The PDK used here is IHP SG13G2 with a modified .lib file: the timing, capacitance and power values were changed, while the .lef, .gds and wire RC files are unchanged. All results below are for the modified .lib, and differ from what the original PDK gives.

## src/rtl/pc_sequencer.sv

```systemverilog
// Fetch-stage PC sequencer: boot cycle, stall hold, branch/jump redirect, saturating redirect counter.
// Optional branch-likely nullification is enabled by defining PC_SEQ_LIKELY_EN.
module pc_sequencer #(
  parameter logic [31:0] RESET_PC = 32'h0000_3000,
  parameter int          CNT_W    = 16
) (
  input  logic             clk,
  input  logic             reset_n,
  input  logic             stall_d,
  input  logic             br_en,
  input  logic             cmp_out,
  input  logic [31:0]      br_offset,
  input  logic             jmp_en,
  input  logic [31:0]      jmp_target,
  input  logic [31:0]      pc_d,
`ifdef PC_SEQ_LIKELY_EN
  input  logic             br_likely,
`endif
  output logic [31:0]      pc_f,
  output logic             pc_f_valid,
  output logic             redirect,
  output logic [31:0]      link_addr,
  output logic [CNT_W-1:0] br_taken_cnt,
  output logic             flush_f
);

  typedef enum logic [1:0] {
    ST_BOOT = 2'b00,
    ST_RUN  = 2'b01,
    ST_HOLD = 2'b10
  } state_t;

  state_t             r_state;
  state_t             w_state_nxt;
  logic [31:0]        r_pc_f;
  logic [CNT_W-1:0]   r_cnt;
  logic               w_active;
  logic               w_advance;
  logic               w_br_taken;
  logic               w_redirect;
  logic [31:0]        w_off_sh;
  logic [31:0]        w_br_target;
  logic [31:0]        w_pc_nxt;
  logic [31:0]        w_pc_load;

  assign w_active    = (r_state == ST_RUN) || (r_state == ST_HOLD);
  assign w_advance   = w_active && !stall_d;
  assign w_br_taken  = br_en && cmp_out;
  assign w_redirect  = w_advance && (jmp_en || w_br_taken);
  assign w_off_sh    = br_offset << 2;
  assign w_br_target = pc_d + 32'd4 + w_off_sh;

  // Jump outranks a branch when the decoder (wrongly) asserts both.
  always_comb begin
    w_pc_nxt = r_pc_f + 32'd4;
    if (jmp_en) begin
      w_pc_nxt = jmp_target;
    end else if (w_br_taken) begin
      w_pc_nxt = w_br_target;
    end
  end

  assign w_pc_load = w_pc_nxt & 32'hFFFF_FFFC;

  always_comb begin
    w_state_nxt = r_state;
    case (r_state)
      ST_BOOT: w_state_nxt = ST_RUN;
      ST_RUN:  w_state_nxt = stall_d ? ST_HOLD : ST_RUN;
      ST_HOLD: w_state_nxt = stall_d ? ST_HOLD : ST_RUN;
      default: w_state_nxt = ST_BOOT;
    endcase
  end

  always_ff @(posedge clk or negedge reset_n) begin
    if (!reset_n) begin
      r_state <= ST_BOOT;
    end else begin
      r_state <= w_state_nxt;
    end
  end

  // The PC only moves on non-stalled RUN/HOLD cycles; BOOT keeps RESET_PC for the first fetch.
  always_ff @(posedge clk or negedge reset_n) begin
    if (!reset_n) begin
      r_pc_f <= RESET_PC;
    end else if (w_advance) begin
      r_pc_f <= w_pc_load;
    end
  end

  always_ff @(posedge clk or negedge reset_n) begin
    if (!reset_n) begin
      r_cnt <= '0;
    end else if (w_redirect && !(&r_cnt)) begin
      r_cnt <= r_cnt + 1'b1;
    end
  end

  assign pc_f         = r_pc_f;
  assign pc_f_valid   = w_active;
  assign redirect     = w_redirect;
  assign link_addr    = pc_d + 32'd8;
  assign br_taken_cnt = r_cnt;

`ifdef PC_SEQ_LIKELY_EN
  // A not-taken branch-likely squashes its delay slot; the PC still falls through.
  assign flush_f = w_advance && br_en && br_likely && !cmp_out;
`else
  assign flush_f = 1'b0;
`endif

endmodule

```

## config.mk

```make
export PLATFORM = ihp-sg13g2
export DESIGN_NAME = pc_sequencer
export DESIGN_NICKNAME = d
export VERILOG_FILES = /design/src/rtl/pc_sequencer.sv
export SDC_FILE = /design/constraint.sdc
export NUM_CORES = 1
export LEC_CHECK = 0
export ABC_AREA = 0
export BUFFER_PORTS_ARGS = -buffer_cell sg13g2_buf_2
export CORE_MARGIN = 30
export CORE_UTILIZATION = 39
export DETAILED_ROUTE_END_ITERATION = 8
export LIB_FILES = /design/modified/sg13g2_stdcell_typ_1p20V_25C.lib
export PLACE_DENSITY = 0.59
export SETUP_SLACK_MARGIN = 0.5
export SLEW_MARGIN = 20
export SYNTH_ARGS = -nofsm -noshare
export SYNTH_HDL_FRONTEND = slang
export SYNTH_SLANG_ARGS = --single-unit
```

## constraint.sdc

```tcl
create_clock -name clk -period 4.75 [get_ports clk]
set_clock_uncertainty 0.15 [all_clocks]
set_input_delay 0.475 -clock clk [delete_from_list [all_inputs] [get_ports clk]]
set_output_delay 0.475 -clock clk [all_outputs]
set_load 0.05 [all_outputs]
```

## ihp-sg13g2_excerpts/config.mk

```make
# From ihp-sg13g2/config.mk (excerpt)
# The design's config.mk overrides what is set with ?=.
export DONT_USE_CELLS += \
sg13g2_lgcp_1 \
sg13g2_sighold \
sg13g2_slgcp_1 \
sg13g2_dfrbp_2
export IO_PLACER_V ?= Metal2
export IO_PLACER_H ?= Metal3
export CORE_MARGIN ?= 17.5
export PLACE_DENSITY ?= 0.65
export MIN_ROUTING_LAYER    ?= Metal2
export MAX_ROUTING_LAYER    ?= Metal5
```

## ihp-sg13g2_excerpts/tech.lef

```lef
# From ihp-sg13g2/lef/sg13g2_tech.lef (excerpt)
LAYER Metal1
  TYPE ROUTING ;
  DIRECTION HORIZONTAL ;
  PITCH 0.42 ;
  WIDTH 0.16 ;
END Metal1
LAYER Metal2
  TYPE ROUTING ;
  DIRECTION VERTICAL ;
  PITCH 0.48 ;
  WIDTH 0.20 ;
END Metal2
LAYER Metal3
  TYPE ROUTING ;
  DIRECTION HORIZONTAL ;
  PITCH 0.42 ;
  WIDTH 0.20 ;
END Metal3
LAYER Metal4
  TYPE ROUTING ;
  DIRECTION VERTICAL ;
  PITCH 0.48 ;
  WIDTH 0.20 ;
END Metal4
LAYER Metal5
  TYPE ROUTING ;
  DIRECTION HORIZONTAL ;
  PITCH 0.42 ;
  WIDTH 0.20 ;
END Metal5
# From ihp-sg13g2/lef/sg13g2_stdcell.lef (excerpt)
SITE CoreSite
  CLASS CORE ;
  SIZE 0.48 BY 3.78 ;
END CoreSite
```

## ihp-sg13g2_excerpts/setRC.tcl

```tcl
# From ihp-sg13g2/setRC.tcl (excerpt)
# Resistance in kohm and capacitance in pF, per um of wire. Final timing uses extracted values instead.
set_layer_rc -layer Metal2 -resistance 2.53519E-03 -capacitance 1.69121E-04
set_layer_rc -layer Metal3 -resistance 1.54329E-03 -capacitance 1.82832E-04
set_layer_rc -layer Metal4 -resistance 6.31424E-04 -capacitance 1.66454E-04
set_layer_rc -layer Metal5 -resistance 6.84051E-04 -capacitance 8.57431E-05
set_wire_rc -signal -resistance 2.07259E-03 -capacitance 1.73072E-04
set_wire_rc -clock -resistance 2.48603E-03 -capacitance 1.44812E-04
```

## ihp-sg13g2_excerpts/modified/cells.lib

```liberty
/* modified .lib: these are not the original PDK's values */
/* Excerpt of the modified library that the flow read. Cells: for some kinds of gate, the type with
   the most instances after synthesis (run 1). It also covers part of the worst setup path after
   synthesis (run 1). Delay tables are given for some arcs of that path, cut to the rows and columns
   near its slews and loads. Further tables are examples, with their first few index points only.
   Other cells, attributes and tables are omitted. */
/* /design/modified/sg13g2_stdcell_typ_1p20V_25C.lib (modified) */
library (sg13g2_stdcell_typ_1p20V_25C) {
  delay_model : table_lookup;
  capacitive_load_unit (1,pf);
  leakage_power_unit : "1pW";
  time_unit : "1ns";
  voltage_unit : "1V";
  nom_voltage : 1.2;
  power_lut_template (POWER_7x7ds1) {
    variable_1 : input_transition_time;
    variable_2 : total_output_net_capacitance;
  }
  lu_table_template (TIMING_DELAY_7x7ds1) {
    variable_1 : input_net_transition;
    variable_2 : total_output_net_capacitance;
  }
  power_lut_template (passive_POWER_7x1ds1) {
    variable_1 : input_transition_time;
  }
  cell (sg13g2_a21oi_1) {
    area : 9.072;
    cell_leakage_power : 114.477;
    pin (Y) {
      direction : "output";
      function : "!((A1*A2)+B1)";
      max_capacitance : 0.3;
      timing () {
        related_pin : "A1";
        timing_sense : negative_unate;
        timing_type : combinational;
        cell_rise (TIMING_DELAY_7x7ds1) {
          index_1 ("0.0186, 0.0966");
          index_2 ("0.001, 0.0234, 0.039");
          values ( \
            "0.0750563, 0.285925, 0.429978", \
            "0.116236, 0.337859, 0.48259" \
          );
        }
      }
    }
    pin (A1) {
      direction : "input";
      capacitance : 0.00301392;
    }
    pin (A2) {
      direction : "input";
      capacitance : 0.00304949;
    }
    pin (B1) {
      direction : "input";
      capacitance : 0.00287829;
    }
  }
  cell (sg13g2_and2_1) {
    area : 9.072;
    cell_leakage_power : 127.977;
    pin (X) {
      direction : "output";
      function : "(A*B)";
      max_capacitance : 0.3;
    }
    pin (A) {
      direction : "input";
      capacitance : 0.00289852;
    }
    pin (B) {
      direction : "input";
      capacitance : 0.00289118;
    }
  }
  cell (sg13g2_and4_1) {
    area : 14.5152;
    pin (X) {
      direction : "output";
      function : "(A*B*C*D)";
      max_capacitance : 0.3;
      timing () {
        related_pin : "C";
        timing_sense : positive_unate;
        timing_type : combinational;
        cell_rise (TIMING_DELAY_7x7ds1) {
          index_1 ("0.0186, 0.0966");
          index_2 ("0.001, 0.0234");
          values ( \
            "0.229294, 0.369927", \
            "0.277135, 0.418256" \
          );
        }
      }
    }
    pin (A) {
      direction : "input";
      capacitance : 0.00270154;
    }
    pin (B) {
      direction : "input";
      capacitance : 0.0028452;
    }
    pin (C) {
      direction : "input";
      capacitance : 0.00283996;
    }
    pin (D) {
      direction : "input";
      capacitance : 0.00284903;
    }
  }
  cell (sg13g2_buf_1) {
    area : 7.2576;
    cell_leakage_power : 110.317;
    pin (X) {
      direction : "output";
      function : "A";
      max_capacitance : 0.3;
    }
    pin (A) {
      direction : "input";
      capacitance : 0.00264817;
    }
  }
  cell (sg13g2_buf_4) {
    area : 14.5152;
    pin (X) {
      direction : "output";
      function : "A";
      max_capacitance : 1.2;
      timing () {
        related_pin : "A";
        timing_sense : positive_unate;
        timing_type : combinational;
        cell_rise (TIMING_DELAY_7x7ds1) {
          index_1 ("0.0186, 0.0966, 0.174");
          index_2 ("0.001, 0.0936");
          values ( \
            "0.107711, 0.222637", \
            "0.171094, 0.287818", \
            "0.215945, 0.336428" \
          );
        }
      }
    }
    pin (A) {
      direction : "input";
      capacitance : 0.00433152;
    }
  }
  cell (sg13g2_dfrbpq_1) {
    area : 48.9888;
    cell_leakage_power : 525.831;
    pin (Q) {
      direction : "output";
      function : "IQ";
      max_capacitance : 0.3;
      timing () {
        related_pin : "CLK";
        timing_sense : non_unate;
        timing_type : rising_edge;
        cell_rise (TIMING_DELAY_7x7ds1) {
          index_1 ("0.0186, 0.0966, 0.174");
          index_2 ("0.001, 0.0234, 0.039");
          values ( \
            "0.226652, 0.321256, 0.384064", \
            "0.28113, 0.376568, 0.439544", \
            "0.31835, 0.413612, 0.476573" \
          );
        }
      }
    }
    pin (CLK) {
      direction : "input";
      capacitance : 0.00304665;
      internal_power () {
        rise_power (passive_POWER_7x1ds1) {
          index_1 ("0.0186, 0.0966, 0.174");
          values ( \
            "0.013698, 0.013219, 0.0132518" \
          );
        }
      }
    }
    pin (D) {
      direction : "input";
      capacitance : 0.00156158;
    }
    pin (RESET_B) {
      direction : "input";
      capacitance : 0.00559533;
    }
    ff (IQ,IQN) {
      clear : "RESET_B'";
      clocked_on : "CLK";
      next_state : "D";
    }
  }
  cell (sg13g2_inv_1) {
    area : 5.4432;
    cell_leakage_power : 68.0435;
    pin (Y) {
      direction : "output";
      function : "!(A)";
      max_capacitance : 0.3;
      timing () {
        related_pin : "A";
        timing_sense : negative_unate;
        timing_type : combinational;
        cell_rise (TIMING_DELAY_7x7ds1) {
          index_1 ("0.0186, 0.0966, 0.174");
          index_2 ("0.001, 0.0234, 0.039");
          values ( \
            "0.0189195, 0.0781051, 0.117886", \
            "0.0366467, 0.117189, 0.158555", \
            "0.0455026, 0.148148, 0.194338" \
          );
        }
      }
    }
    pin (A) {
      direction : "input";
      capacitance : 0.00375636;
    }
  }
  cell (sg13g2_mux2_1) {
    area : 18.144;
    cell_leakage_power : 226.632;
    pin (X) {
      direction : "output";
      function : "(!S*A0)+(S*A1)";
      max_capacitance : 0.3;
      timing () {
        related_pin : "A0";
        timing_sense : positive_unate;
        timing_type : combinational;
        cell_rise (TIMING_DELAY_7x7ds1) {
          index_1 ("0.0186, 0.0966");
          index_2 ("0.001, 0.0234, 0.039");
          values ( \
            "0.0925374, 0.175255, 0.227248", \
            "0.134134, 0.217242, 0.269348" \
          );
        }
      }
    }
    pin (A0) {
      direction : "input";
      capacitance : 0.00275274;
    }
    pin (A1) {
      direction : "input";
      capacitance : 0.00285576;
    }
    pin (S) {
      direction : "input";
      capacitance : 0.00499981;
    }
  }
  cell (sg13g2_nand2_1) {
    area : 7.2576;
    cell_leakage_power : 124.306;
    pin (Y) {
      direction : "output";
      function : "!(A*B)";
      max_capacitance : 0.3;
    }
    pin (A) {
      direction : "input";
      capacitance : 0.00343426;
    }
    pin (B) {
      direction : "input";
      capacitance : 0.00354396;
    }
  }
  cell (sg13g2_nand3_1) {
    area : 9.072;
    pin (Y) {
      direction : "output";
      function : "!(A*B*C)";
      max_capacitance : 0.3;
      timing () {
        related_pin : "C";
        timing_sense : negative_unate;
        timing_type : combinational;
        cell_fall (TIMING_DELAY_7x7ds1) {
          index_1 ("0.0186, 0.0966, 0.174");
          index_2 ("0.001, 0.0234");
          values ( \
            "0.0634377, 0.213689", \
            "0.0920111, 0.248377", \
            "0.110877, 0.277703" \
          );
        }
      }
    }
    pin (A) {
      direction : "input";
      capacitance : 0.00342693;
    }
    pin (B) {
      direction : "input";
      capacitance : 0.00358129;
    }
    pin (C) {
      direction : "input";
      capacitance : 0.00354521;
    }
  }
  cell (sg13g2_nor2_1) {
    area : 7.2576;
    cell_leakage_power : 109.459;
    pin (Y) {
      direction : "output";
      function : "!(A+B)";
      max_capacitance : 0.3;
      timing () {
        related_pin : "A";
        timing_sense : negative_unate;
        timing_type : combinational;
        cell_rise (TIMING_DELAY_7x7ds1) {
          index_1 ("0.174, 0.3294");
          index_2 ("0.001, 0.0234");
          values ( \
            "0.0886688, 0.261251", \
            "0.106451, 0.315229" \
          );
        }
      }
    }
    pin (A) {
      direction : "input";
      capacitance : 0.00389207;
    }
    pin (B) {
      direction : "input";
      capacitance : 0.0037364;
    }
  }
  cell (sg13g2_o21ai_1) {
    area : 9.072;
    cell_leakage_power : 183.628;
    pin (Y) {
      direction : "output";
      function : "!((A1+A2)*B1)";
      max_capacitance : 0.3;
      timing () {
        related_pin : "A1";
        timing_sense : negative_unate;
        timing_type : combinational;
        cell_rise (TIMING_DELAY_7x7ds1) {
          index_1 ("0.0186, 0.0966, 0.174");
          index_2 ("0.001, 0.0234, 0.039");
          values ( \
            "0.0802098, 0.268352, 0.397181", \
            "0.114418, 0.307238, 0.436406", \
            "0.136661, 0.340518, 0.470159" \
          );
        }
      }
      internal_power () {
        related_pin : "B1";
        rise_power (POWER_7x7ds1) {
          index_1 ("0.0186, 0.0966, 0.174");
          index_2 ("0.001, 0.0234");
          values ( \
            "0.00163983, 0.00213711", \
            "0.00149133, 0.00190857", \
            "0.0016349, 0.0017685" \
          );
        }
      }
    }
    pin (A1) {
      direction : "input";
      capacitance : 0.0043493;
    }
    pin (A2) {
      direction : "input";
      capacitance : 0.00430937;
    }
    pin (B1) {
      direction : "input";
      capacitance : 0.00414042;
    }
  }
  cell (sg13g2_or2_1) {
    area : 9.072;
    cell_leakage_power : 90.767;
    pin (X) {
      direction : "output";
      function : "(A+B)";
      max_capacitance : 0.3;
      timing () {
        related_pin : "A";
        timing_sense : positive_unate;
        timing_type : combinational;
        cell_rise (TIMING_DELAY_7x7ds1) {
          index_1 ("0.0186, 0.0966");
          index_2 ("0.001, 0.0234");
          values ( \
            "0.0913141, 0.198192", \
            "0.151519, 0.259245" \
          );
        }
      }
    }
    pin (A) {
      direction : "input";
      capacitance : 0.0029625;
    }
    pin (B) {
      direction : "input";
      capacitance : 0.00275654;
    }
  }
  cell (sg13g2_tielo) {
    area : 7.2576;
    cell_leakage_power : 65.3682;
    pin (L_LO) {
      direction : "output";
      function : "0";
    }
  }
  cell (sg13g2_xnor2_1) {
    area : 14.5152;
    cell_leakage_power : 237.616;
    pin (Y) {
      direction : "output";
      function : "!(A^B)";
      max_capacitance : 0.3;
      timing () {
        related_pin : "B";
        timing_sense : non_unate;
        timing_type : combinational;
        cell_rise (TIMING_DELAY_7x7ds1) {
          index_1 ("0.0186, 0.0966, 0.174");
          index_2 ("0.039, 0.0648");
          values ( \
            "0.426968, 0.661794", \
            "0.484327, 0.719339", \
            "0.540011, 0.775047" \
          );
        }
      }
      internal_power () {
        related_pin : "B";
        rise_power (POWER_7x7ds1) {
          index_1 ("0.0186, 0.0966");
          index_2 ("0.001, 0.0234, 0.039");
          values ( \
            "0.00676146, 0.00673336, 0.00657996", \
            "0.00647485, 0.00660885, 0.00657629" \
          );
        }
      }
    }
    pin (A) {
      direction : "input";
      capacitance : 0.00567801;
    }
    pin (B) {
      direction : "input";
      capacitance : 0.00513919;
    }
  }
}
```

Results with the modified .lib:
# Word-level counts from Yosys, hierarchy flattened
# Index checks and enable logic that the tools add are counted.
dict set report totals {
  ramBits 0
  mem_count 0
  rom_bits 0
  latch_bits 0
  in_bits 102
  ff_bits 48
}
dict set report classes {
  bitwise_logic 0
  addsub 5
  n_div 0
  n_eq_ne 2
  n_reduce_logical 11
  muxes 4
  n_mul 0
  magnitude_cmp 0
  shifts 0
}
# operator n
set ops {}
lappend ops {{32-bit by 3-bit adder with 32-bit output (second input constant)} 2}
lappend ops {{32-bit 2-to-1 mux} 2}
lappend ops {{32-bit adder} 1}
lappend ops {{32-bit by 4-bit adder with 32-bit output (second input constant)} 1}
lappend ops {{16-bit by 1-bit adder with 16-bit output (second input constant)} 1}
lappend ops {{16-bit AND reduction} 1}
lappend ops {{1-bit logical AND} 4}
lappend ops {{2-bit case mux with 2 select lines} 1}
lappend ops {{2-bit by 1-bit == test with 1-bit output (second input constant)} 1}
lappend ops {{2-bit == test (second input constant)} 1}
lappend ops {{1-bit logical NOT} 2}
lappend ops {{2-bit logical NOT} 1}
lappend ops {{1-bit logical OR} 2}
lappend ops {{2-bit 2-to-1 mux} 1}
lappend ops {{2-bit OR reduction} 1}

# Longest topological paths before layout
# Gate-level depths: netlist (run 1).
dict set report logic_depth {
  depth_word 5
  depth_mapped 17
}

# Worst setup path before layout (run 1)
# No wires, ideal clock.
dict set report synth_path {
  path_type {input to output}
  start {input port pc_d[5]}
  end {output port link_addr[29]}
  cell_stages 17
  required_time_ns 4.125
  setup_slack_ns 0.202
  t_arrival_ns 3.923
  path_cell_list {buf_4 -> and4_1 -> buf_2 -> nand4_1 -> nor2_1 -> nand3_1 -> nor2_1 -> nand3_1 -> nor2_1 -> nand3_1 -> nor2_1 -> nand3_1 -> nor2_1 -> and2_1 -> and2_1 -> nand4_1 -> xnor2_1}
}
dict set report synth_via {
  elab_chain_len 1
}
# item line
set synth_rtl {}
lappend synth_rtl {{start, declared} 15} ;# input logic [31:0] pc_d,
lappend synth_rtl {{32-bit by 4-bit adder with 32-bit output} 103} ;# assign link_addr = pc_d + 32'd8;
lappend synth_rtl {{end, declared} 22} ;# output logic [31:0] link_addr,
# No other way between the ends.

# Worst setup path in the final report (run 1)
dict set report layout_path {
  start {input port pc_d[4]}
  end {output port link_addr[13]}
}
# The elaborated chain is that of the path after synthesis.

# Cells and area after synthesis (run 1), for the excerpt's cell types
# lib_cell n area_um2
set synth_cell_usage {}
lappend synth_cell_usage {xnor2_1 99 1437.0}
lappend synth_cell_usage {nor2_1 98 711.2}
lappend synth_cell_usage {nand2_1 86 624.2}
lappend synth_cell_usage {o21ai_1 80 725.8}
lappend synth_cell_usage {a21oi_1 61 553.4}
lappend synth_cell_usage {dfrbpq_1 48 2351.5}
lappend synth_cell_usage {buf_1 38 275.8}
lappend synth_cell_usage {inv_1 35 190.5}
lappend synth_cell_usage {nand3_1 30 272.2}
lappend synth_cell_usage {and2_1 20 181.4}
lappend synth_cell_usage {buf_4 13 188.7}
lappend synth_cell_usage {and4_1 11 159.7}
lappend synth_cell_usage {or2_1 7 63.5}
lappend synth_cell_usage {mux2_1 5 90.7}
lappend synth_cell_usage {tielo 1 7.3}
lappend synth_cell_usage {{types not in the excerpt (23)} 168 2111.4}
lappend synth_cell_usage {{all cells} 800 9944.2}

# Cell delays on the worst setup path before layout (run 1)
# No wires, ideal clock.
dict set report synth_path_start {
  path_type {input to output}
  port_arrival_ns 0.4750
}
# lib_cell pins edge_in_out input_slew_ns fanout output_load_pF cell_delay_ns t_out_ns
set synth_path_arcs {}
lappend synth_path_arcs {buf_4 A->X rise->rise 0.0000 7 0.0280 0.1260 0.6010}
lappend synth_path_arcs {and4_1 C->X rise->rise 0.0671 1 0.0031 0.2723 0.8733}
lappend synth_path_arcs {buf_2 A->X rise->rise 0.0676 4 0.0164 0.1571 1.0304}
lappend synth_path_arcs {nand4_1 D->Y rise->fall 0.0706 3 0.0127 0.2155 1.2459}
lappend synth_path_arcs {nor2_1 A->Y fall->rise 0.2024 3 0.0125 0.1842 1.4301}
lappend synth_path_arcs {nand3_1 C->Y rise->fall 0.1550 2 0.0088 0.1632 1.5932}
lappend synth_path_arcs {nor2_1 B->Y fall->rise 0.1204 3 0.0126 0.1591 1.7523}
lappend synth_path_arcs {nand3_1 C->Y rise->fall 0.1511 2 0.0088 0.1620 1.9143}
lappend synth_path_arcs {nor2_1 B->Y fall->rise 0.1311 3 0.0126 0.1627 2.0770}
lappend synth_path_arcs {nand3_1 C->Y rise->fall 0.1530 2 0.0088 0.1626 2.2396}
lappend synth_path_arcs {nor2_1 B->Y fall->rise 0.1243 3 0.0126 0.1604 2.4000}
lappend synth_path_arcs {nand3_1 C->Y rise->fall 0.1518 2 0.0088 0.1622 2.5622}
lappend synth_path_arcs {nor2_1 B->Y fall->rise 0.1355 2 0.0082 0.1295 2.6917}
lappend synth_path_arcs {and2_1 B->X rise->rise 0.1169 3 0.0119 0.2389 2.9306}
lappend synth_path_arcs {and2_1 B->X rise->rise 0.1054 3 0.0126 0.2369 3.1675}
lappend synth_path_arcs {nand4_1 D->Y rise->fall 0.1092 1 0.0051 0.1611 3.3287}
lappend synth_path_arcs {xnor2_1 B->Y fall->rise 0.1100 1 0.0500 0.5941 3.9228}
dict set report synth_path_end {
  t_arrival_ns 3.9228
  required_time_ns 4.1250
  setup_slack_ns 0.2022
}

Results with the modified .lib:
==> run metrics, run 1 <==
Top-Level Pins 185; gate count after technology mapping 800; Worst setup startpoint pc_d[4]; proportion of power drawn by the clock network 0.120; post-layout worst setup margin 0.360 ns; Die Area 0.0483 mm²; starting DRC count in detailed routing 289; estimated wirelength of the detail-placed design 21900 µm; number of antenna violations at the first check in global routing 0; crit path kind input port to output pin; Critical R2R Capture pc_f[30]$_DFFE_PN0P_; total wirelength of the detailed-routed design 26300 µm; cell internal pwr 1.43 mW; number of max-fanout violations in the final report 0; TritonCTS clock tree done; Critical Path AT 3.77 ns; Std-Cell Rows 42; total clock buffers created by CTS 9; number of warnings issued by yosys 1; Required @ worst endpoint 4.12 ns; part of the power in registers 0.452; launch instance of the worst register-to-register path pc_f[3]$_DFFE_PN0P_; detail-routed via count per cell 5.65; maximum fanout count along the critical path 4; Initial DRT Pass Iterations 4; actual slew at the worst max-slew pin 0.899 ns; die height 220 µm; static leakage 979 nW; Synth Cell Area 0.00994 mm²; sequential element share of the synthesized area 0.236; Layout area overhead 22.8%; most frequently used flop master after synthesis dfrbpq_1; global-route wire length before repair 38500 µm; total count of hold-check failures in the final report 0; total congestion overflow 0; clock-pin slew on the worst setup and hold paths 0.05 ns; FF-to-FF setup slack 0.69 ns; CP endpoint link_addr[13]; pin count of the biggest net entering global routing 9; core footprint 0.0253 mm²; tap cell instance count 0; area share of the leading cell type in the synthesized netlist 0.236; classification of the worst-slack hold path input port to flop; Max-slew headroom 0.641; CTS H-Tree Depth 3; Initial Utilization 0.393; Metal2 routed wirelength after detailed routing 13900 µm; DR WL Metal3 12000 µm; overall track demand over capacity in global routing 0.0693; Power Dens Cells 189 mW/mm²; mean post-synth cell area 12.4 µm²; Diodes inserted 0; Final Critical Period 4.39 ns; share of post-route cells with drive strength above 1 0.218; number of hold-repair buffers added at the cts stage 0; IO buf count 173; share of the clock period used by the worst path after layout 0.924; setup repair after global routing missed its margin true; post-synthesis cell type with the largest combined area dfrbpq_1; Synth area leaders dfrbpq_1 24%, xnor2_1 14%, o21ai_1 7.3%; DR vias 5816; clock latency at the later pin of the worst-skew pair 0.30 ns; RePlAce Congestion 0.585; final sum of negative setup slack 0 ns; Worst VDD drop 2.45 mV; wire per inst 25.6 µm; CP Launch Type input port; Metal4 routed WL 350 µm; Post-route DRC 0; vias in the first global route 5858; clock buffer depth 2; switching share of power 0.380; proportion of power drawn by combinational gates 0.428; remaining number of nets flagged by the antenna check after routing 0; number of cell instances on the worst register-to-register path 15; worst setup slack after placement 0.0342 ns; Total Nets Final 1126; Clock Tree Root buf_8; switching power 0.876 mW; DIE WIDTH 220 µm; count of endpoints failing setup in the final report 0; Final Slew Violations 0; type of destination of the critical path output pin; maxcap violations 0; TritonCTS sink count 48; count of different cell masters after synthesis 38; Seq cells post-synth 48; Highest Clock Rate 228 MHz; status complete, no violations
## timing repair
item / 4_1_cts / 5_1_grt
gates cloned: 0 / 0
pin swaps: 20 / 41
setup buffers: 29 / 25
endpoints found under the setup margin: 9 / 13
gates resized for setup: 10 / 42
## worst min-delay path by stage
stage / start / endpoint / slack [ns] / depth (start not counted)
4_1_cts: stall_d / r_state[0]$_DFF_PN0_ / 0.25 / 2
6_report: stall_d / r_state[0]$_DFF_PN0_ / 0.27 / 2
3_5_place_dp: r_state[1]$_DFF_PN0_ / r_state[0]$_DFF_PN0_ / 0.28 / 1
5_1_grt: stall_d / r_state[0]$_DFF_PN0_ / 0.25 / 2
3_3_place_gp: r_state[1]$_DFF_PN0_ / r_state[0]$_DFF_PN0_ / 0.27 / 1
2_1_floorplan: r_state[1]$_DFF_PN0_ / r_state[0]$_DFF_PN0_ / 0.26 / 1
## layout make-up
type	count	area [µm²]
clock buffer	16	263
fill	1638	13100
inverter	35	191
multi-input combinational	651	6760
sequential	48	2350
tie	3	21.8
timing repair buffer	276	2620
## power groups by stage
stage	clock network [mW]	registers (mW)	logic, mW
global route	0.299	1.06	1.07
finish	0.276	1.04	0.987
detailed placement	0	1.05	0.966
floorplan	0	1.23	0.508
CTS	0.285	1.04	0.970
global placement	0	1.05	0.960
## critical path: stages
cell,delay (ns)
buf_16,0.08
and4_1,0.29
nand4_1,0.13
buf_4,0.18
nor2_2,0.08
buf_1,0.14
buf_1,0.13
buf_1,0.13
buf_1,0.12
buf_1,0.12
buf_1,0.12
buf_1,0.13
buf_1,0.13
buf_1,0.12
buf_1,0.13
buf_1,0.11
buf_1,0.10
buf_1,0.11
buf_1,0.12
buf_1,0.11
buf_1,0.10
buf_2,0.13
nand2_2,0.07
xnor2_1,0.16
buf_4,0.27
## cells in the final DEF (no fill, tap or decap), types with 5 or more instances in the layout
| cell | netlist | routed |
|---|---|---|
| buf_16 | 2 | 5 |
| a21oi_1 | 61 | 58 |
| nor2_1 | 98 | 91 |
| nor2_2 | 3 | 10 |
| nand2_2 | 4 | 6 |
| dfrbpq_1 | 48 | 47 |
| nor3_1 | 22 | 19 |
| nand4_1 | 8 | 8 |
| xnor2_1 | 99 | 99 |
| buf_4 | 13 | 13 |
| mux2_1 | 5 | 5 |
| a221oi_1 | 15 | 15 |
| a21oi_2 | 3 | 6 |
| buf_8 | 4 | 12 |
| buf_2 | 8 | 158 |
| nand3_1 | 30 | 30 |
| or2_1 | 7 | 7 |
| a22oi_1 | 14 | 14 |
| xor2_1 | 34 | 34 |
| nand2b_1 | 15 | 15 |
| and4_1 | 11 | 10 |
| and2_1 | 20 | 17 |
| o21ai_1 | 80 | 80 |
| nand2_1 | 86 | 84 |
| buf_1 | 38 | 104 |
| a21o_1 | 14 | 14 |
| inv_1 | 35 | 35 |
| nor4_1 | 7 | 6 |
## routing by layer
layer	track usage	part of all wire	vias to the layer above
Metal1	-	-	3176
Metal2	0.163	0.53	2562
Metal3	0.118	0.46	78
Metal4	0.0000906	0.013	0
Metal5	0	0	-
## flip-flops by register name (all words and copies together) (netlist names)
name          count
pc_f             30
br_taken_cnt     16
r_state           2
## logic make-up after synthesis
| group | after synthesis | synth area share |
|---|---|---|
| buffers and inverters | 100 | 0.0918 |
| DFF | 48 | 0.236 |
| muxes | 5 | 0.00912 |
| and+or+nand+nor | 326 | 0.280 |
| other | 1 | 0.000730 |
| AOI/OAI and AO/OA | 187 | 0.188 |
| xor gates and xnor gates | 133 | 0.194 |
## metrics by stage
step	area [µm²]	cells	hold WS, ns	total power, mW	util
2_1_floorplan	10100	802	0.257	1.74	-
3_3_place_gp	11200	959	0.270	2.01	0.442
3_5_place_dp	11200	959	0.278	2.02	0.442
4_1_cts	11700	1004	0.251	2.30	0.462
5_1_grt	12200	1029	0.247	2.43	0.483
6_report	12200	1029	0.273	2.30	0.483
## synth_stat cells, types with 11 or more instances
master / count
xnor2_1: 99
nor2_1: 98
nand2_1: 86
o21ai_1: 80
a21oi_1: 61
dfrbpq_1: 48
buf_1: 38
inv_1: 35
xor2_1: 34
nand3_1: 30
nor3_1: 22
and2_1: 20
a221oi_1: 15
nand2b_1: 15
a21o_1: 14
a22oi_1: 14
buf_4: 13
and4_1: 11
Power figures use the tool's default switching activity.
==> inputs of run 2 (changes only) <==
Settings changed: CORE_ASPECT_RATIO from default to 0.75.
Results with the modified .lib:
==> run metrics, run 2 (same netlist as run 1, synthesis figures left out) <==
Top-Level Pins 185 (unchanged); Initial Utilization 0.398 (+0.00445); die height 198 µm (-9.7%); share of the clock period used by the worst path after layout 0.936 (+0.0117); overall track demand over capacity in global routing 0.0730 (+0.00364); final core utilization 0.499 (+0.0163); total count of hold-check failures in the final report 0 (unchanged); Power Dens Cells 185 mW/mm² (-1.8%); count of endpoints failing setup in the final report 0 (unchanged); launch instance of the worst register-to-register path pc_f[3]$_DFFE_PN0P_; clock latency at the later pin of the worst-skew pair 0.31 ns (about the same); status complete, no violations; estimated wirelength of the detail-placed design 22300 µm (+2.2%); Design Area, Final 0.0125 mm² (+2.2%); Post-route DRC 0 (unchanged); Max-slew headroom 0.667 (+0.0260); actual slew at the worst max-slew pin 0.834 ns (-0.0651 ns); number of hold-repair buffers added at the cts stage 0 (unchanged); Final Slew Violations 0 (unchanged); number of cell instances on the worst register-to-register path 15 (unchanged); Clock Tree Root buf_8; Initial DRT Pass Iterations 5 (+1); Diodes inserted 0 (unchanged); TritonCTS sink count 48 (unchanged); maxcap violations 0 (unchanged); core footprint 0.0250 mm² (-1.1%); tap cell instance count 0 (unchanged); RePlAce Congestion 0.567 (-3.1%); Layout area overhead 25.6%; share of post-route cells with drive strength above 1 0.207 (-0.0110); Final Critical Period 4.45 ns (+0.0554 ns); DR vias 6019 (+3.5%); global-route wire length before repair 40600 µm (+5.4%); remaining number of nets flagged by the antenna check after routing 0 (unchanged); number of max-fanout violations in the final report 0 (unchanged); detail-routed via count per cell 5.60 (-0.85%); pin count of the biggest net entering global routing 9 (unchanged); IO buf count 173 (unchanged); CTS H-Tree Depth 3 (unchanged); smallest hold slack 0.277 ns (+0.00438 ns); dpl cell area 0.0112 mm² (+0.15%); Critical Path AT 3.82 ns (+0.05 ns); commonest non-fill, non-tap cells in the layout 162 x buf_2, 147 x buf_1, 99 x xnor2_1; clock buffer depth 2 (unchanged); worst hold path cell count 2 (unchanged); Total Nets Final 1171 (+4.0%); Largest register FFs 30 (unchanged); setup repair after global routing missed its margin true; starting DRC count in detailed routing 290 (+0.35%); Die Area 0.0485 mm² (+0.41%); maximum fanout count along the critical path 4 (unchanged); Worst Hold End r_state[0]$_DFF_PN0_; FF-to-FF setup slack 0.74 ns (+0.05 ns); startpoint of the worst hold path stall_d; number of antenna violations at the first check in global routing 0 (unchanged); crit path kind input port to output pin; Std-Cell Rows 36 (-14%); static leakage 938 nW (-4.2%); type of destination of the critical path output pin; CP Launch Type input port; Highest Clock Rate 225 MHz (-1.2%); most common cell after layout, fill and taps aside buf_2; Critical R2R Capture pc_f[30]$_DFFE_PN0P_; Worst VDD drop 2.08 mV (-15%); TritonCTS clock tree done; clock-pin slew on the worst setup and hold paths 0.05 ns (about the same); wire per inst 25.7 µm (+0.49%); Required @ worst endpoint 4.12 ns (about the same); total clock buffers created by CTS 9 (unchanged); vias in the first global route 6214 (+6.1%); total congestion overflow 0 (unchanged); classification of the worst-slack hold path input port to flop; DIE WIDTH 244 µm (+11%); total wirelength of the detailed-routed design 27600 µm (+4.9%)
[run 2: cell types whose count changed in the layout (fill, tap and decap cells not counted), sizes merged]
cell / before / now
buf: 292 / 337
[run 2: worst max path at each step]
stage | from | endpoint | slack, ns | cells after the start
final | pc_d[4] | link_addr[16] | 0.30 | 24
after floorplan | pc_d[6] | link_addr[29] | 0.37 | 17
after CTS | pc_d[3] | link_addr[17] | 0.45 | 24
after detailed placement | br_offset[7] | pc_f[31]$_DFFE_PN0P_ | -0.01 | 16
after global placement | pc_d[6] | link_addr[29] | 0.06 | 17
after global routing | pc_d[4] | link_addr[16] | 0.01 | 24
[run 2: worst max-delay path: stages]
cell and delay [ns]:
buf_16 0.08, and4_1 0.29, nand4_1 0.26, nor2_2 0.16
nand3_1 0.21, nor2_2 0.13, buf_1 0.13, buf_1 0.12
buf_1 0.11, buf_1 0.13, buf_1 0.13, buf_1 0.11
buf_1 0.12, buf_1 0.11, buf_1 0.10, buf_1 0.10
buf_1 0.11, buf_1 0.12, buf_1 0.12, buf_1 0.12
buf_2 0.13, nand2_1 0.08, xnor2_1 0.15, buf_4 0.25
[run 2: report_power, final]
group | total (mW) | internal [mW] | switching, mW
clock network | 0.279 | 0.160 | 0.119
registers | 1.04 | 0.927 | 0.115
logic | 0.992 | 0.341 | 0.651
total | 2.31 | 1.43 | 0.886
[run 2: layout make-up]
cell class	count	area, µm²
tie cells	3	21.8
repair buffers	321	2920
flip-flops and latches	48	2350
clock buffers	16	263
multi-input cells	651	6740
fillers	1619	12500
inverters	35	191
[run 2: timing repair]
| item | CTS | global route |
|---|---|---|
| setup endpoints to repair | 9 | 15 |
| gates resized for setup | 15 | 30 |
| setup buffers | 54 | 43 |
| endpoints found under the hold margin | 0 | 0 |
| pin swaps | 16 | 39 |
[run 2: routing by layer]
metal / wire length [µm] / vias up / GRT usage / share of wire
Metal1: - / 3257 / - / -
Metal5: 0 / - / 0 / 0
Metal3: 13000 / 88 / 0.127 / 0.47
Metal2: 13700 / 2674 / 0.163 / 0.50
Metal4: 934 / 0 / 0.00595 / 0.034
[run 2: per-stage QoR]
stage	total power [mW]	worst slack (ns)	setup TNS, ns	std cells
final	2.31	0.304	0	1074
after CTS	2.30	0.446	0	1031
after global routing	2.44	0.00971	0	1074
after global placement	2.02	0.0558	0	961
after detailed placement	2.02	-0.0126	-0.0126	961
after floorplan	1.74	0.367	0	802
==> inputs of run 3 (changes only) <==
Settings changed: HOLD_SLACK_MARGIN from default to 0.05, SETUP_SLACK_MARGIN 0.5 to default.
Results with the modified .lib:
==> run metrics, run 3 (same netlist as run 1, synthesis figures left out) <==
status complete, no violations; Top-Level Pins 185 (unchanged); total congestion overflow 0 (unchanged); Highest Clock Rate 228 MHz (+1.2%); clock buffer depth 2 (unchanged); Power Dens Cells 196 mW/mm² (+5.8%); detail-routed via count per cell 5.81 (+3.7%); pin count of the biggest net entering global routing 9 (unchanged); Initial Utilization 0.398 (unchanged); final core utilization 0.460 (-0.0392); static leakage 1000 nW (+6.7%); Layout area overhead 15.7%; number of antenna violations at the first check in global routing 0 (unchanged); slowest CP cell and4_1; count of endpoints failing setup in the final report 0 (unchanged); overall track demand over capacity in global routing 0.0699 (-0.00308); Post-route DRC 0 (unchanged); Diodes inserted 0 (unchanged); series of cell instances along the critical path and3_1 -> and4_1 -> nand2_2 -> nor3_2 -> and4_1 -> nand3_1 -> nor2_2 -> nand3_1 -> nor2_2 -> and3_1 -> and2_2 -> and2_1 -> a21o_1 -> a22oi_1 -> o21ai_1; crit path kind flop to flop; CP Launch Type flop; Total Nets Final 1086 (-7.3%); clock-pin slew on the worst setup and hold paths 0.05 ns (about the same); starting DRC count in detailed routing 263 (-9.3%); Clock Tree Root buf_8; Final Slew Violations 0 (unchanged); total clock buffers created by CTS 9 (unchanged); classification of the worst-slack hold path input port to flop; DIE WIDTH 244 µm (unchanged); FF-to-FF setup slack 0.36 ns (-0.38 ns); TritonCTS clock tree done; Worst Hold End r_state[0]$_DFF_PN0_; IO buf count 173 (unchanged); Worst setup startpoint pc_f[3]$_DFFE_PN0P_; total wirelength of the detailed-routed design 25800 µm (-6.4%); RePlAce Congestion 0.572 (+0.90%); Metal4 routed WL 449 µm (-52%); TritonCTS sink count 48 (unchanged); startpoint of the worst hold path stall_d; most common cell after layout, fill and taps aside buf_2; actual slew at the worst max-slew pin 0.845 ns (+0.0104 ns); clock latency at the later pin of the worst-skew pair 0.30 ns (about the same); Metal2 routed wirelength after detailed routing 12700 µm (-7.6%); number of cell instances on the worst register-to-register path 15 (unchanged); share of the clock period used by the worst path after layout 0.924 (-0.0115); DR vias 5708 (-5.2%); smallest hold slack 0.280 ns (+0.00240 ns); Critical Path AT 4.34 ns (+0.52 ns); tap cell instance count 0 (unchanged); worst path bufs/invs 0 (-17); number of max-fanout violations in the final report 0 (unchanged); Final Critical Period 4.39 ns (-0.0548 ns); Die Area 0.0485 mm² (unchanged); Critical R2R Capture pc_f[30]$_DFFE_PN0P_; Largest register FFs 30 (unchanged); wire per inst 26.3 µm (+2.3%); Std-Cell Rows 36 (unchanged); path length in cells of the critical path 15 (-38%); Required @ worst endpoint 4.70 ns (+0.58 ns); top cell family by delay on the critical path simple AND/OR/NAND/NOR gates; launch instance of the worst register-to-register path pc_f[3]$_DFFE_PN0P_; die height 198 µm (unchanged); maxcap violations 0 (unchanged); commonest non-fill, non-tap cells in the layout 174 x buf_2, 99 x xnor2_1, 93 x nor2_1; estimated wirelength of the detail-placed design 22200 µm (-0.55%); Initial DRT Pass Iterations 4 (-1); core footprint 0.0250 mm² (unchanged); vias in the first global route 5988 (-3.6%); type of destination of the critical path flop; number of hold-repair buffers added at the cts stage 0 (unchanged); CTS H-Tree Depth 3 (unchanged); total count of hold-check failures in the final report 0 (unchanged); post-layout total power 2.26 mW (-2.5%); highest cell delay on the worst timing path 0.47 ns (+0.18 ns); worst hold path cell count 2 (unchanged); Worst VDD drop 2.01 mV (-3.1%); DR WL Metal3 12700 µm (-2.3%); Max-slew headroom 0.663 (-0.00415); top sig layer Metal5; maximum fanout count along the critical path 5 (+1); global-route wire length before repair 38900 µm (-4.1%); remaining number of nets flagged by the antenna check after routing 0 (unchanged); share of post-route cells with drive strength above 1 0.209 (+0.00205)
[run 3: cell count changes in the layout (fill, tap and decap cells not counted), moves of 4 or more]
cell,before,now
buf_1,147,61
buf_16,4,0
buf_4,11,1
buf_8,13,9
buf_2,162,174
[run 3: metal layers]
metal	vias up	track usage
Metal1	3073	-
Metal5	-	0
Metal2	2547	0.158
Metal3	78	0.124
Metal4	10	0.000631
[run 3: layout make-up]
type | instances | area, µm²
Sequential cell | 48 | 2350
Multi-Input combinational cell | 651 | 6700
Clock buffer | 9 | 212
Fill cell | 1629 | 13500
Timing Repair Buffer | 236 | 2040
Tie cell | 3 | 21.8
Inverter | 35 | 191
[run 3: repair_timing]
action,CTS,global route
resized for setup,0,8
pin swaps,1,10
setup endpoints to repair,1,6
endpoints found under the hold margin,0,0
setup buffers,0,9
[run 3: worst max path at each step]
stage,endpoint
3_5_place_dp,link_addr[29]
2_1_floorplan,link_addr[29]
3_3_place_gp,link_addr[29]
5_1_grt,link_addr[31]
4_1_cts,link_addr[29]
6_report,pc_f[30]$_DFFE_PN0P_
[run 3: metrics by stage]
stage / setup WS, ns / setup TNS [ns] / instances / area [µm²]
floorplan: 0.202 / 0 / 802 / 9960
global placement: 0.0185 / 0 / 964 / 11200
detailed placement: 0.0144 / 0 / 964 / 11200
CTS: 0.00108 / 0 / 973 / 11400
global route: -0.00820 / -0.0151 / 982 / 11500
finish: 0.359 / 0 / 982 / 11500
[run 3: where the power goes]
group | switching [mW] | total, mW | internal, mW
logic | 0.648 | 0.969 | 0.321
clock network | 0.110 | 0.254 | 0.142
registers | 0.108 | 1.03 | 0.926
total | 0.866 | 2.26 | 1.39
